===== src/rtl/unbounce_bb.sv =====
// Switch/button debouncer: synchronizes a raw level and accepts a new level only
// after it has been seen for STABLE_COUNT consecutive samples, with edge pulses.
module unbounce_bb #(
  parameter int   SYNC_STAGES  = 2,
  parameter int   STABLE_COUNT = 8,
  parameter int   CNT_WIDTH    = 4,
  parameter logic RESET_VALUE  = 1'b1
) (
  input  logic iclk,
  input  logic irst_n,
  input  logic iin,
  output logic iout,
  output logic ofall,
  output logic orise
);

  localparam logic [CNT_WIDTH-1:0] CNT_LAST = CNT_WIDTH'(STABLE_COUNT - 1);

  logic [SYNC_STAGES-1:0] sync_q;
  logic [CNT_WIDTH-1:0]   cnt;
  logic                   s;
  logic                   differs;
  logic                   accept;

  // Synchronizer idles at the button's pulled-up level so reset release looks quiet.
  always_ff @(posedge iclk or negedge irst_n) begin
    if (!irst_n) begin
      sync_q <= {SYNC_STAGES{RESET_VALUE}};
    end else begin
      sync_q <= {sync_q[SYNC_STAGES-2:0], iin};
    end
  end

  assign s       = sync_q[SYNC_STAGES-1];
  assign differs = (s != iout);
  assign accept  = differs && (cnt == CNT_LAST);

  // Any sample that agrees with the current output discards the partial count.
  always_ff @(posedge iclk or negedge irst_n) begin
    if (!irst_n) begin
      cnt   <= '0;
      iout  <= RESET_VALUE;
      ofall <= 1'b0;
      orise <= 1'b0;
    end else begin
      ofall <= accept & ~s;
      orise <= accept & s;
      if (accept) begin
        iout <= s;
        cnt  <= '0;
      end else if (differs) begin
        cnt <= cnt + CNT_WIDTH'(1);
      end else begin
        cnt <= '0;
      end
    end
  end

endmodule


===== config.mk =====
export PLATFORM = asap7
export DESIGN_NAME = unbounce_bb
export DESIGN_NICKNAME = d
export VERILOG_FILES = /design/src/rtl/unbounce_bb.sv
export SDC_FILE = /design/constraint.sdc
export NUM_CORES = 1
export LEC_CHECK = 0
export ABC_CLOCK_PERIOD_IN_PS = 230
export BUFFER_PORTS_ARGS = -buffer_cell BUFx2_ASAP7_75t_R
export CAP_MARGIN = 20
export CORE_AREA = 1 1 5.1 5.3
export CORNER = BC
export DETAILED_ROUTE_END_ITERATION = 10
export DIE_AREA = 0 0 6.1 6.3
export SLEW_MARGIN = 20
export SYNTH_ARGS = -nofsm -noshare
export SYNTH_HDL_FRONTEND = slang
export SYNTH_SLANG_ARGS = --single-unit

===== constraint.sdc =====
# times in ps, capacitances in fF
create_clock -name iclk -period 230 [get_ports iclk]
set_input_delay 46 -clock iclk [delete_from_list [all_inputs] [get_ports iclk]]
set_output_delay 46 -clock iclk [all_outputs]
set_load 2 [all_outputs]

### Word level (Yosys, flattened, before mapping)

Index checks and enable logic that the tools add are counted.

| word-level totals | value |
|---|---|
| bits of input ports | 3 |
| bits in registers | 9 |
| logic and storage cells | 14 |

| cells by class | value |
|---|---|
| mux-type cells | 2 |
| bitwise logic cells | 3 |
| equality and inequality tests | 2 |
| add/subtract/negate cells | 1 |
| reductions and logical operators | 1 |

Operators with widths:

| cell | number |
|---|---|
| two-way mux 4 bit | 2 |
| adder 4 x 1 -> 4 bit (second input constant) | 1 |
| equality test 4 x 3 -> 1 bit (second input constant) | 1 |
| AND 1 bit | 2 |
| logical AND 1 bit | 1 |
| inequality test 1 bit | 1 |
| inverter 1 bit | 1 |

### Logic depth before layout (Yosys ltp)

Gate-level depths: netlist of run 1.

| logic depth | value |
|---|---|
| depth in word-level cells | 3 |
| depth in mapped cells | 3 |
| mapped depth without buffers | 3 |

### Least setup slack after synthesis of run 1

Ideal clock, no wire load.

| path | value |
|---|---|
| path kind | register to register |
| from | register cnt[0] |
| to | register iout |
| arrival | 117.9 ps |
| path slack | 107.4 ps |
| cell stages (with the launch flop) | 4 |
| setup time | 4.8 ps |
| data required time | 225.2 ps |
| cell sequence | DFFASRHQNx1 > OR3x1 > OR3x1 > AND2x4 |

| between the ends | value |
|---|---|
| longest elaborated chain between the ends | 2 |

RTL lines:

| item | RTL line | source |
|---|---|---|
| from (decl) | 20 | `logic [CNT_WIDTH-1:0] cnt;` |
| from (signal assigned) | 52 | `cnt <= cnt + CNT_WIDTH'(1);` |
| equality test 4 x 3 -> 1 bit | 36 | `assign accept = differs && (cnt == CNT_LAST);` |
| logical AND 1 bit | 36 |  |
| to (signal assigned) | 49 | `iout <= s;` |
| to (decl) | 12 | `output logic iout,` |

No other way between the ends.
A chain may end at the register's enable or synchronous reset.

### Worst setup path after layout of run 1

| path | value |
|---|---|
| from | register iout |
| to | output port iout |

No word-level cell between the ends.

==> results.yml, run 1 <==
critical_path:
  launching_element_type_of_the_critical_path: "flop"
  critPathCaptureType: "primary output"
  data_arrival_time_at_the_worst_slack_endpoint_ps: 110
  cp.required_ps: 184
  worstSetupPathType: "reg -> out"
  path_max_fanout: 3
finish:
  design_area_um2: 7.16
  layout.nets: 51
  final.fill_count: 97
  syn_to_final_growth_pct: 35.6
  antenna_cells: 0
  drive_above_1_share_pct: 29.8
floorplan:
  initial_utilization_pct: 32.2
  die_h_um: 6.30
  coreArea_um2: 16.4
  row_count: 15
  io_pins: 6
  die_w_um: 6.10
  design.die.area_um2: 38.4
yosys:
  synth_seq_cells: 9
  async_reset_ff_share_pct: 100
  synth_area_leader_cell: "DFFASRHQNx1"
  ys_types: 12
  synth_top_area_share_pct: 64.6
  synth_ff_type: "DFFASRHQNx1"
  yosys_warnings: 1
  ys_top_cells_by_area: "DFFASRHQNx1 (65%), XOR2x2 (6.1%), INVx1 (5.0%)"
  synthMostInstantiatedCell: "DFFASRHQNx1"
  syn_inst_count: 30
  seq_area_frac_synth_pct: 64.6
  synth.cells.most_frequent: "DFFASRHQNx1 (9), INVx1 (6)"
  synthesis.area_per_instance_um2: 0.176
  post_synth_instance_area_um2: 5.28
global_routing:
  grt_pass1_vias: 281
  grt_remaining_overflow: 0
  grt_max_degree: 10
  global_route.usage.total_pct: 2.45
  global_route_wire_length_before_repair_um: 108
flow_run:
  timing.max_cap.violations: 0
clock_network:
  clk_pin_slew_worst_paths_ps: 13
  numClockSinks: 9
  cts-resized-gates: 0
  cts_tree: "built"
  clock-root-buffer: "BUFx2"
  clock_buffers_created_by_tritoncts: 3
  cts_hold_buf: 0
  cts_htree_levels: 1
  cts.path.max_buffers: 2
  cts_post_setup_buffers_inserted: 0
  clkLatencyLatePin_ps: 28
route:
  wl_m2_um: 20
  routed_via_density: 3.88
  dr.pass1.iters: 2
  m4_length_um: 10
  initialDrtViolationCount: 2
  ant_nets: 0
  vias: 299
  dr_wl_m3_um: 29
  routed_wire_length_per_instance_um: 0.805
  wl_um: 62
  detailed_route_drc_error_count: 0
timing:
  final_count_of_negative_setup_slack_endpoints: 0
  tightest_slew_ps: 41.1
  final_critical_path_setup_slack_ps: 73.9
  final.min_clock_period_ps: 156
  fin_tns_setup_ps: 0
  worst_clock_skew_ps: 1.65
  unrepaired_setup_endpoints_after_global_routing: "false"
  max_slew_margin_pct: 87.1
  timing.final.hold_violations: 0
  slew_viol_final: 0
  maxClockFrequency_mhz: 6410
  layout_worst_path_cycle_share_pct: 67.9
placement:
  hpwl_um: 49.9
  port_buffers: 5
  post-place-ws_ps: 103
  gp_routability_congestion: 0.474
  placed_cell_area_um2: 6.87
worst_hold_path:
  min_delay_worst_type: "in -> async"
run_status:
  status: "finished clean"
power_and_ir_drop:
  design_power_total_uw: 156
  power_per_cell_area_nw_per_um2: 21800
  total_leakage_power_nw: 2.71
  vdd.ir_drop.worst_mv: 3.94
-- flip-flops by register name (all words and copies together) (netlist names) --
name / flops
cnt: 4
iout: 1
ofall: 1
orise: 1
sync_q: 2
-- where the power goes --
group          switching [mW]  internal [mW]  total (mW)  leakage [nW]
sequential             0.0147         0.0571      0.0717         0.966
clock                  0.0195         0.0230      0.0424         0.174
combinational          0.0152         0.0265      0.0417          1.57
-- cells by family after synthesis --
logic type      synth area share (%)
compound gates                  3.87
other cells                    0.829
buf+inv                         4.97
flops                           64.6
simple gates                    19.6
xor+xnor                        6.08
-- worst paths after layout --
check,start,to,slack [ps],depth (start not counted)
setup / recovery,iout$_DFFE_PN1P_,iout,74,2
hold / removal,irst_n,cnt[2]$_DFF_PN0_,16,1
setup reg to reg,cnt[0]$_DFF_PN0_,iout$_DFFE_PN1P_,102,3
hold reg to reg,sync_q[0]$_DFF_PN1_,sync_q[1]$_DFF_PN1_,32,1
max in group asynchronous,irst_n,sync_q[0]$_DFF_PN1_,191,1
min in group iclk,iin,sync_q[0]$_DFF_PN1_,16,1
-- layout by cell type (no fill, tap or decap), drive strengths merged --
cell	count
BUF	9
DFFASRHQN	9
TIEHI	9
INV	6
AND2	3
XOR2	2
OR3	2
AND3	2
AND4	2
OAI21	1
NOR3	1
AO21	1
-- through the flow --
step / utilization [%] / std cells / hold slack [ps]
floorplan: - / 38 / 20.2
detailed placement: 41.9 / 73 / 32.0
CTS: 43.6 / 77 / 15.8
finish: 43.6 / 77 / 15.6
global placement: 41.9 / 73 / 31.4
global route: 43.6 / 77 / 14.7
-- metal layers --
layer	global-route usage [%]	part of all wire [%]	up-vias
M5	1.41	1.6	0
M6	0	0	0
M3	3.74	47	16
M1	-	-	118
M2	4.07	32	162
M4	3.33	16	3
M7	0	0	-
-- critical path, stage by stage, from the launching register on --
cell and delay (ps):
DFFASRHQNx1 49, INVx1 15, BUFx2 18
-- layout make-up --
class / instances / area, µm² / area share, %
multi-input combinational: 14 / 1.56 / 21.8
tie: 9 / 0.394 / 5.50
timing repair buffer: 5 / 0.365 / 5.09
sequential: 9 / 3.41 / 47.7
inverter: 6 / 0.262 / 3.67
clock buffer: 4 / 0.292 / 4.07
tap: 30 / 0.875 / 12.2
(Power assumes the default switching activity.)
==> inputs of run 2 (changes only) <==
- ABC_CLOCK_PERIOD_IN_PS: 230 -> 150
- clock period: 230 -> 150 ps (I/O delays scaled with it)
==> results.yml, run 2 (synthesized netlist as in run 1, its figures left out) <==
critical_path:
  delay_heaviest_family_cp: "flip-flops"
  worstSetupPathType: "reg -> out"
  max_stage_delay_ps: 49
  path_buf_inv: 2
  timing.critical_path.cells: "INVx1, BUFx2"
  data_arrival_time_at_the_worst_slack_endpoint_ps: 110
  launching_element_type_of_the_critical_path: "flop"
  worst_path_max_delay_cell: "DFFASRHQNx1"
  critPathCaptureType: "primary output"
  path_max_fanout: 3
  cp.required_ps: 120
floorplan:
  die_h_um: 6.30
  io_pins: 6
  initial_utilization_pct: 32.2
  row_count: 15
  die_w_um: 6.10
  coreArea_um2: 16.4
  design.die.area_um2: 38.4
power_and_ir_drop:
  power.net_switching_uw: 77.3
  power.sequential.fraction_pct: 45.6
  total_leakage_power_nw: 2.79
  power.switching_fraction_pct: 32.0
  power_frac_clock_pct: 27.3
  vdd.ir_drop.worst_mv: 4.85
  power_per_cell_area_nw_per_um2: 33100
  comb_power_share_pct: 27.1
  design_power_total_uw: 241
  intPower_uw: 164
global_routing:
  global_route.usage.total_pct: 2.49
  grt_max_degree: 10
  global_route_wire_length_before_repair_um: 106
  grt_remaining_overflow: 0
  grt_pass1_vias: 290
worst_hold_path:
  min_delay_worst_type: "in -> async"
clock_network:
  cts.path.max_buffers: 2
  numClockSinks: 9
  clk_pin_slew_worst_paths_ps: 13
  clock-root-buffer: "BUFx2"
  cts_htree_levels: 1
  cts_tree: "built"
  cts_post_setup_buffers_inserted: 0
  clock_buffers_created_by_tritoncts: 3
  clkLatencyLatePin_ps: 28
timing:
  unrepaired_setup_endpoints_after_global_routing: "false"
  maxClockFrequency_mhz: 7130
  max_slew_margin_pct: 87.2
  final.min_clock_period_ps: 140
  fin_tns_setup_ps: 0
  worst_clock_skew_ps: 1.29
  slew_viol_final: 0
  tightest_slew_ps: 41.0
  timing.final.hold_violations: 0
  layout_worst_path_cycle_share_pct: 93.5
  final_count_of_negative_setup_slack_endpoints: 0
placement:
  hpwl_um: 54.1
  placed_cell_area_um2: 6.87
  gp_routability_congestion: 0.468
  port_buffers: 5
finish:
  design_area_um2: 7.30
  mostFrequentLayoutCell: "BUFx2"
  syn_to_final_growth_pct: 38.4
  layout.nets: 53
  drive_above_1_share_pct: 32.7
  max_flop_register: "cnt"
  largest_registers: "cnt (4), sync_q (2)"
  final_cell_mix: "BUFx2 (11), DFFASRHQNx1 (9), TIEHIx1 (9)"
  antenna_cells: 0
  largest_register_ffs: 4
  final.fill_count: 89
route:
  routed_wire_length_per_instance_um: 0.873
  routed_via_density: 4.03
  ant_nets: 0
  vias: 318
  dr.pass1.iters: 2
  wl_um: 69
  detailed_route_drc_error_count: 0
  initialDrtViolationCount: 1
flow_run:
  timing.max_cap.violations: 0
run_status:
  status: "finished clean"
[run 2: cell types whose count changed in the layout (fill, tap and decap cells not counted), sizes merged]
cell  delta
BUF      +2
[run 2: stage by stage]
stage / worst slack, ps / instances / util, % / hold slack [ps]
floorplan: 27.4 / 38 / - / 4.21
global placement: 23.9 / 73 / 41.9 / 31.1
detailed placement: 23.2 / 73 / 41.9 / 31.3
CTS: 8.42 / 79 / 44.5 / 10.8
global route: 6.50 / 79 / 44.5 / 10.6
finish: 9.78 / 79 / 44.5 / 11.0
[run 2: area by class of cell]
| type | instances | area (µm²) | area share, % |
|---|---|---|---|
| Multi-Input combinational cell | 14 | 1.56 | 21.4 |
| Tie cell | 9 | 0.394 | 5.39 |
| Sequential cell | 9 | 3.41 | 46.7 |
| Inverter | 6 | 0.262 | 3.59 |
| Timing Repair Buffer | 7 | 0.510 | 6.99 |
| Clock buffer | 4 | 0.292 | 3.99 |
| Tap cell | 30 | 0.875 | 12.0 |
[run 2: path summary, 6_finish.rpt]
check	endpoint	slack (ps)	depth (start not counted)	from
min reg2reg	sync_q[1]$_DFF_PN1_	32	1	sync_q[0]$_DFF_PN1_
max in group asynchronous	sync_q[0]$_DFF_PN1_	116	2	irst_n
min	orise$_DFF_PN0_	11	2	irst_n
max reg2reg	iout$_DFFE_PN1P_	21	3	cnt[0]$_DFF_PN0_
min in group iclk	sync_q[0]$_DFF_PN1_	12	2	iin
max	iout	10	2	iout$_DFFE_PN1P_
[run 2: timing repair]
action	in CTS	in global routing
hold endpoints to repair	7	0
resized for setup	0	0
hold buffers	2	0
[run 2: worst register-to-register path: cells and delay by family (launching register included)]
family / cells / stage delay [ps]
flip-flops: 1 / 56
AND/OR/NAND/NOR: 3 / 70
[run 2: power by group through the flow]
stage | clock (mW) | combinational [mW] | sequential [mW]
floorplan | 0 | 0.0553 | 0.110
global placement | 0 | 0.0646 | 0.111
detailed placement | 0 | 0.0645 | 0.112
CTS | 0.0682 | 0.0659 | 0.110
global route | 0.0706 | 0.0682 | 0.111
finish | 0.0660 | 0.0654 | 0.110
[run 2: routing by layer]
metal	vias up	global-route usage [%]	wire length [µm]
M1	122	-	-
M2	179	4.08	25
M3	11	4.15	32
M4	6	2.29	7
M5	0	2.07	3
M6	0	0	0
M7	-	0	0
==> inputs of run 3 (changes only) <==
- ABC_CLOCK_PERIOD_IN_PS: 150 -> default
- BUFFER_PORTS_ARGS: -buffer_cell BUFx2_ASAP7_75t_R -> -buffer_cell BUFx4_ASAP7_75t_R
- CORE_AREA: 1 1 5.1 5.3 -> default
- CORE_MARGIN: default -> 1
- CORE_UTILIZATION: default -> 32
- DIE_AREA: 0 0 6.1 6.3 -> default
==> results.yml, run 3 (synthesized netlist as in run 1, its figures left out) <==
critical_path:
  data_arrival_time_at_the_worst_slack_endpoint_ps: 113
  worstSetupPathType: "reg -> out"
  critPathCaptureType: "primary output"
  critical_path.reg2reg.startpoint: "cnt[0]$_DFF_PN0_"
  timing.critical_path.from: "iout$_DFFE_PN1P_"
  launching_element_type_of_the_critical_path: "flop"
  cp.required_ps: 120
  reg2reg_depth: 3
  path_max_fanout: 3
timing:
  final_count_of_negative_setup_slack_endpoints: 0
  maxClockFrequency_mhz: 7010
  max_slew_margin_pct: 87.0
  unrepaired_setup_endpoints_after_global_routing: "false"
  tightest_slew_ps: 41.5
  worst_clock_skew_ps: 1.56
  layout_worst_path_cycle_share_pct: 95.1
  final.min_clock_period_ps: 143
  whs_ps: 5.28
  timing.final.hold_violations: 0
  slew_viol_final: 0
  fin_tns_setup_ps: 0
  final_critical_path_setup_slack_ps: 7.31
clock_network:
  clock_buffers_created_by_tritoncts: 3
  cts.path.max_buffers: 2
  clkLatencyLatePin_ps: 28
  cts-resized-gates: 0
  clock-root-buffer: "BUFx2"
  cts_tree: "built"
  numClockSinks: 9
  cts_htree_levels: 1
  clk_pin_slew_worst_paths_ps: 13
placement:
  dp_cells: 71
  gp_routability_congestion: 0.492
  placed_cell_area_um2: 6.95
  hpwl_um: 57.1
  post-place-ws_ps: 23.1
  port_buffers: 5
finish:
  stdcell_count: 77
  syn_to_final_growth_pct: 40.3
  max_flop_register: "cnt"
  final_cell_mix: "DFFASRHQNx1 (9), TIEHIx1 (9), INVx1 (6)"
  largest_registers: "cnt (4), sync_q (2)"
  largest_register_ffs: 4
  final.fill_count: 78
  layout.nets: 53
  antenna_cells: 0
  design_area_um2: 7.41
  utilization_pct: 49.0
  drive_above_1_share_pct: 32.7
worst_hold_path:
  hold_path_startpoint: "iin"
  min_path_cells: 1
  min_delay_worst_type: "in -> reg"
floorplan:
  io_pins: 6
  die_h_um: 6.06
  row_count: 14
  coreArea_um2: 15.1
  initial_utilization_pct: 34.9
  design.die.area_um2: 36.7
  die_w_um: 6.06
route:
  m4_length_um: 7
  initialDrtViolationCount: 0
  routed_wire_length_per_instance_um: 0.922
  wl_um: 71
  detailed_route_drc_error_count: 0
  routed_via_density: 4.10
  dr.pass1.iters: 1
  vias: 316
  wl_m2_um: 23
  ant_nets: 0
  dr_wl_m3_um: 36
run_status:
  status: "finished clean"
power_and_ir_drop:
  vdd.ir_drop.worst_mv: 4.30
  power_per_cell_area_nw_per_um2: 33700
  design_power_total_uw: 250
  total_leakage_power_nw: 3.04
global_routing:
  global_route_wire_length_before_repair_um: 126
  globalRoutem3Util_pct: 5.76
  global_route.usage.total_pct: 2.93
  global_route.usage.m4_pct: 2.03
  globalRoute.busiestLayer: "M3"
  grt.m2_usage_pct: 4.38
  grt_pass1_vias: 317
  grt_remaining_overflow: 0
  grt_max_degree: 10
flow_run:
  timing.max_cap.violations: 0
-- run 3: cell types whose count changed in the layout (fill, tap and decap cells not counted) --
cell | before | now
BUFx2 | 11 | 5
BUFx4 | 0 | 5
BUFx3 | 0 | 1
-- run 3: path summary, 6_finish.rpt --
path,to,slack [ps]
max,iout,7
min,sync_q[0]$_DFF_PN1_,5
max reg2reg,iout$_DFFE_PN1P_,22
min reg2reg,sync_q[1]$_DFF_PN1_,33
max in group asynchronous,sync_q[0]$_DFF_PN1_,118
min in group asynchronous,cnt[0]$_DFF_PN0_,11
-- run 3: where the power goes --
| part | internal [mW] | switching (mW) |
|---|---|---|
| clock network | 0.0352 | 0.0308 |
| registers | 0.0875 | 0.0228 |
| logic | 0.0480 | 0.0254 |
-- run 3: layout make-up --
type	instances	area (µm²)	share of cell area (%)
clock buffers	4	0.292	3.94
tie cells	9	0.394	5.31
well taps	28	0.816	11.0
inverters	6	0.262	3.54
multi-input cells	14	1.56	21.1
repair buffers	7	0.671	9.06
flip-flops and latches	9	3.41	46.1
-- run 3: worst max-delay path: stages (launching register included) --
cell         delay (ps)
DFFASRHQNx1          48
INVx1                15
BUFx4                21
-- run 3: timing repair --
action	in CTS	in global routing
hold endpoints to repair	6	0
hold buffers	1	0
setup buffers	0	1
setup endpoints to repair	0	1
-- run 3: routing by layer --
metal	up-vias	share of wire (%)
M7	-	0
M6	0	0
M5	0	4.2
M4	6	9.9
M3	16	51
M2	172	32
M1	122	-
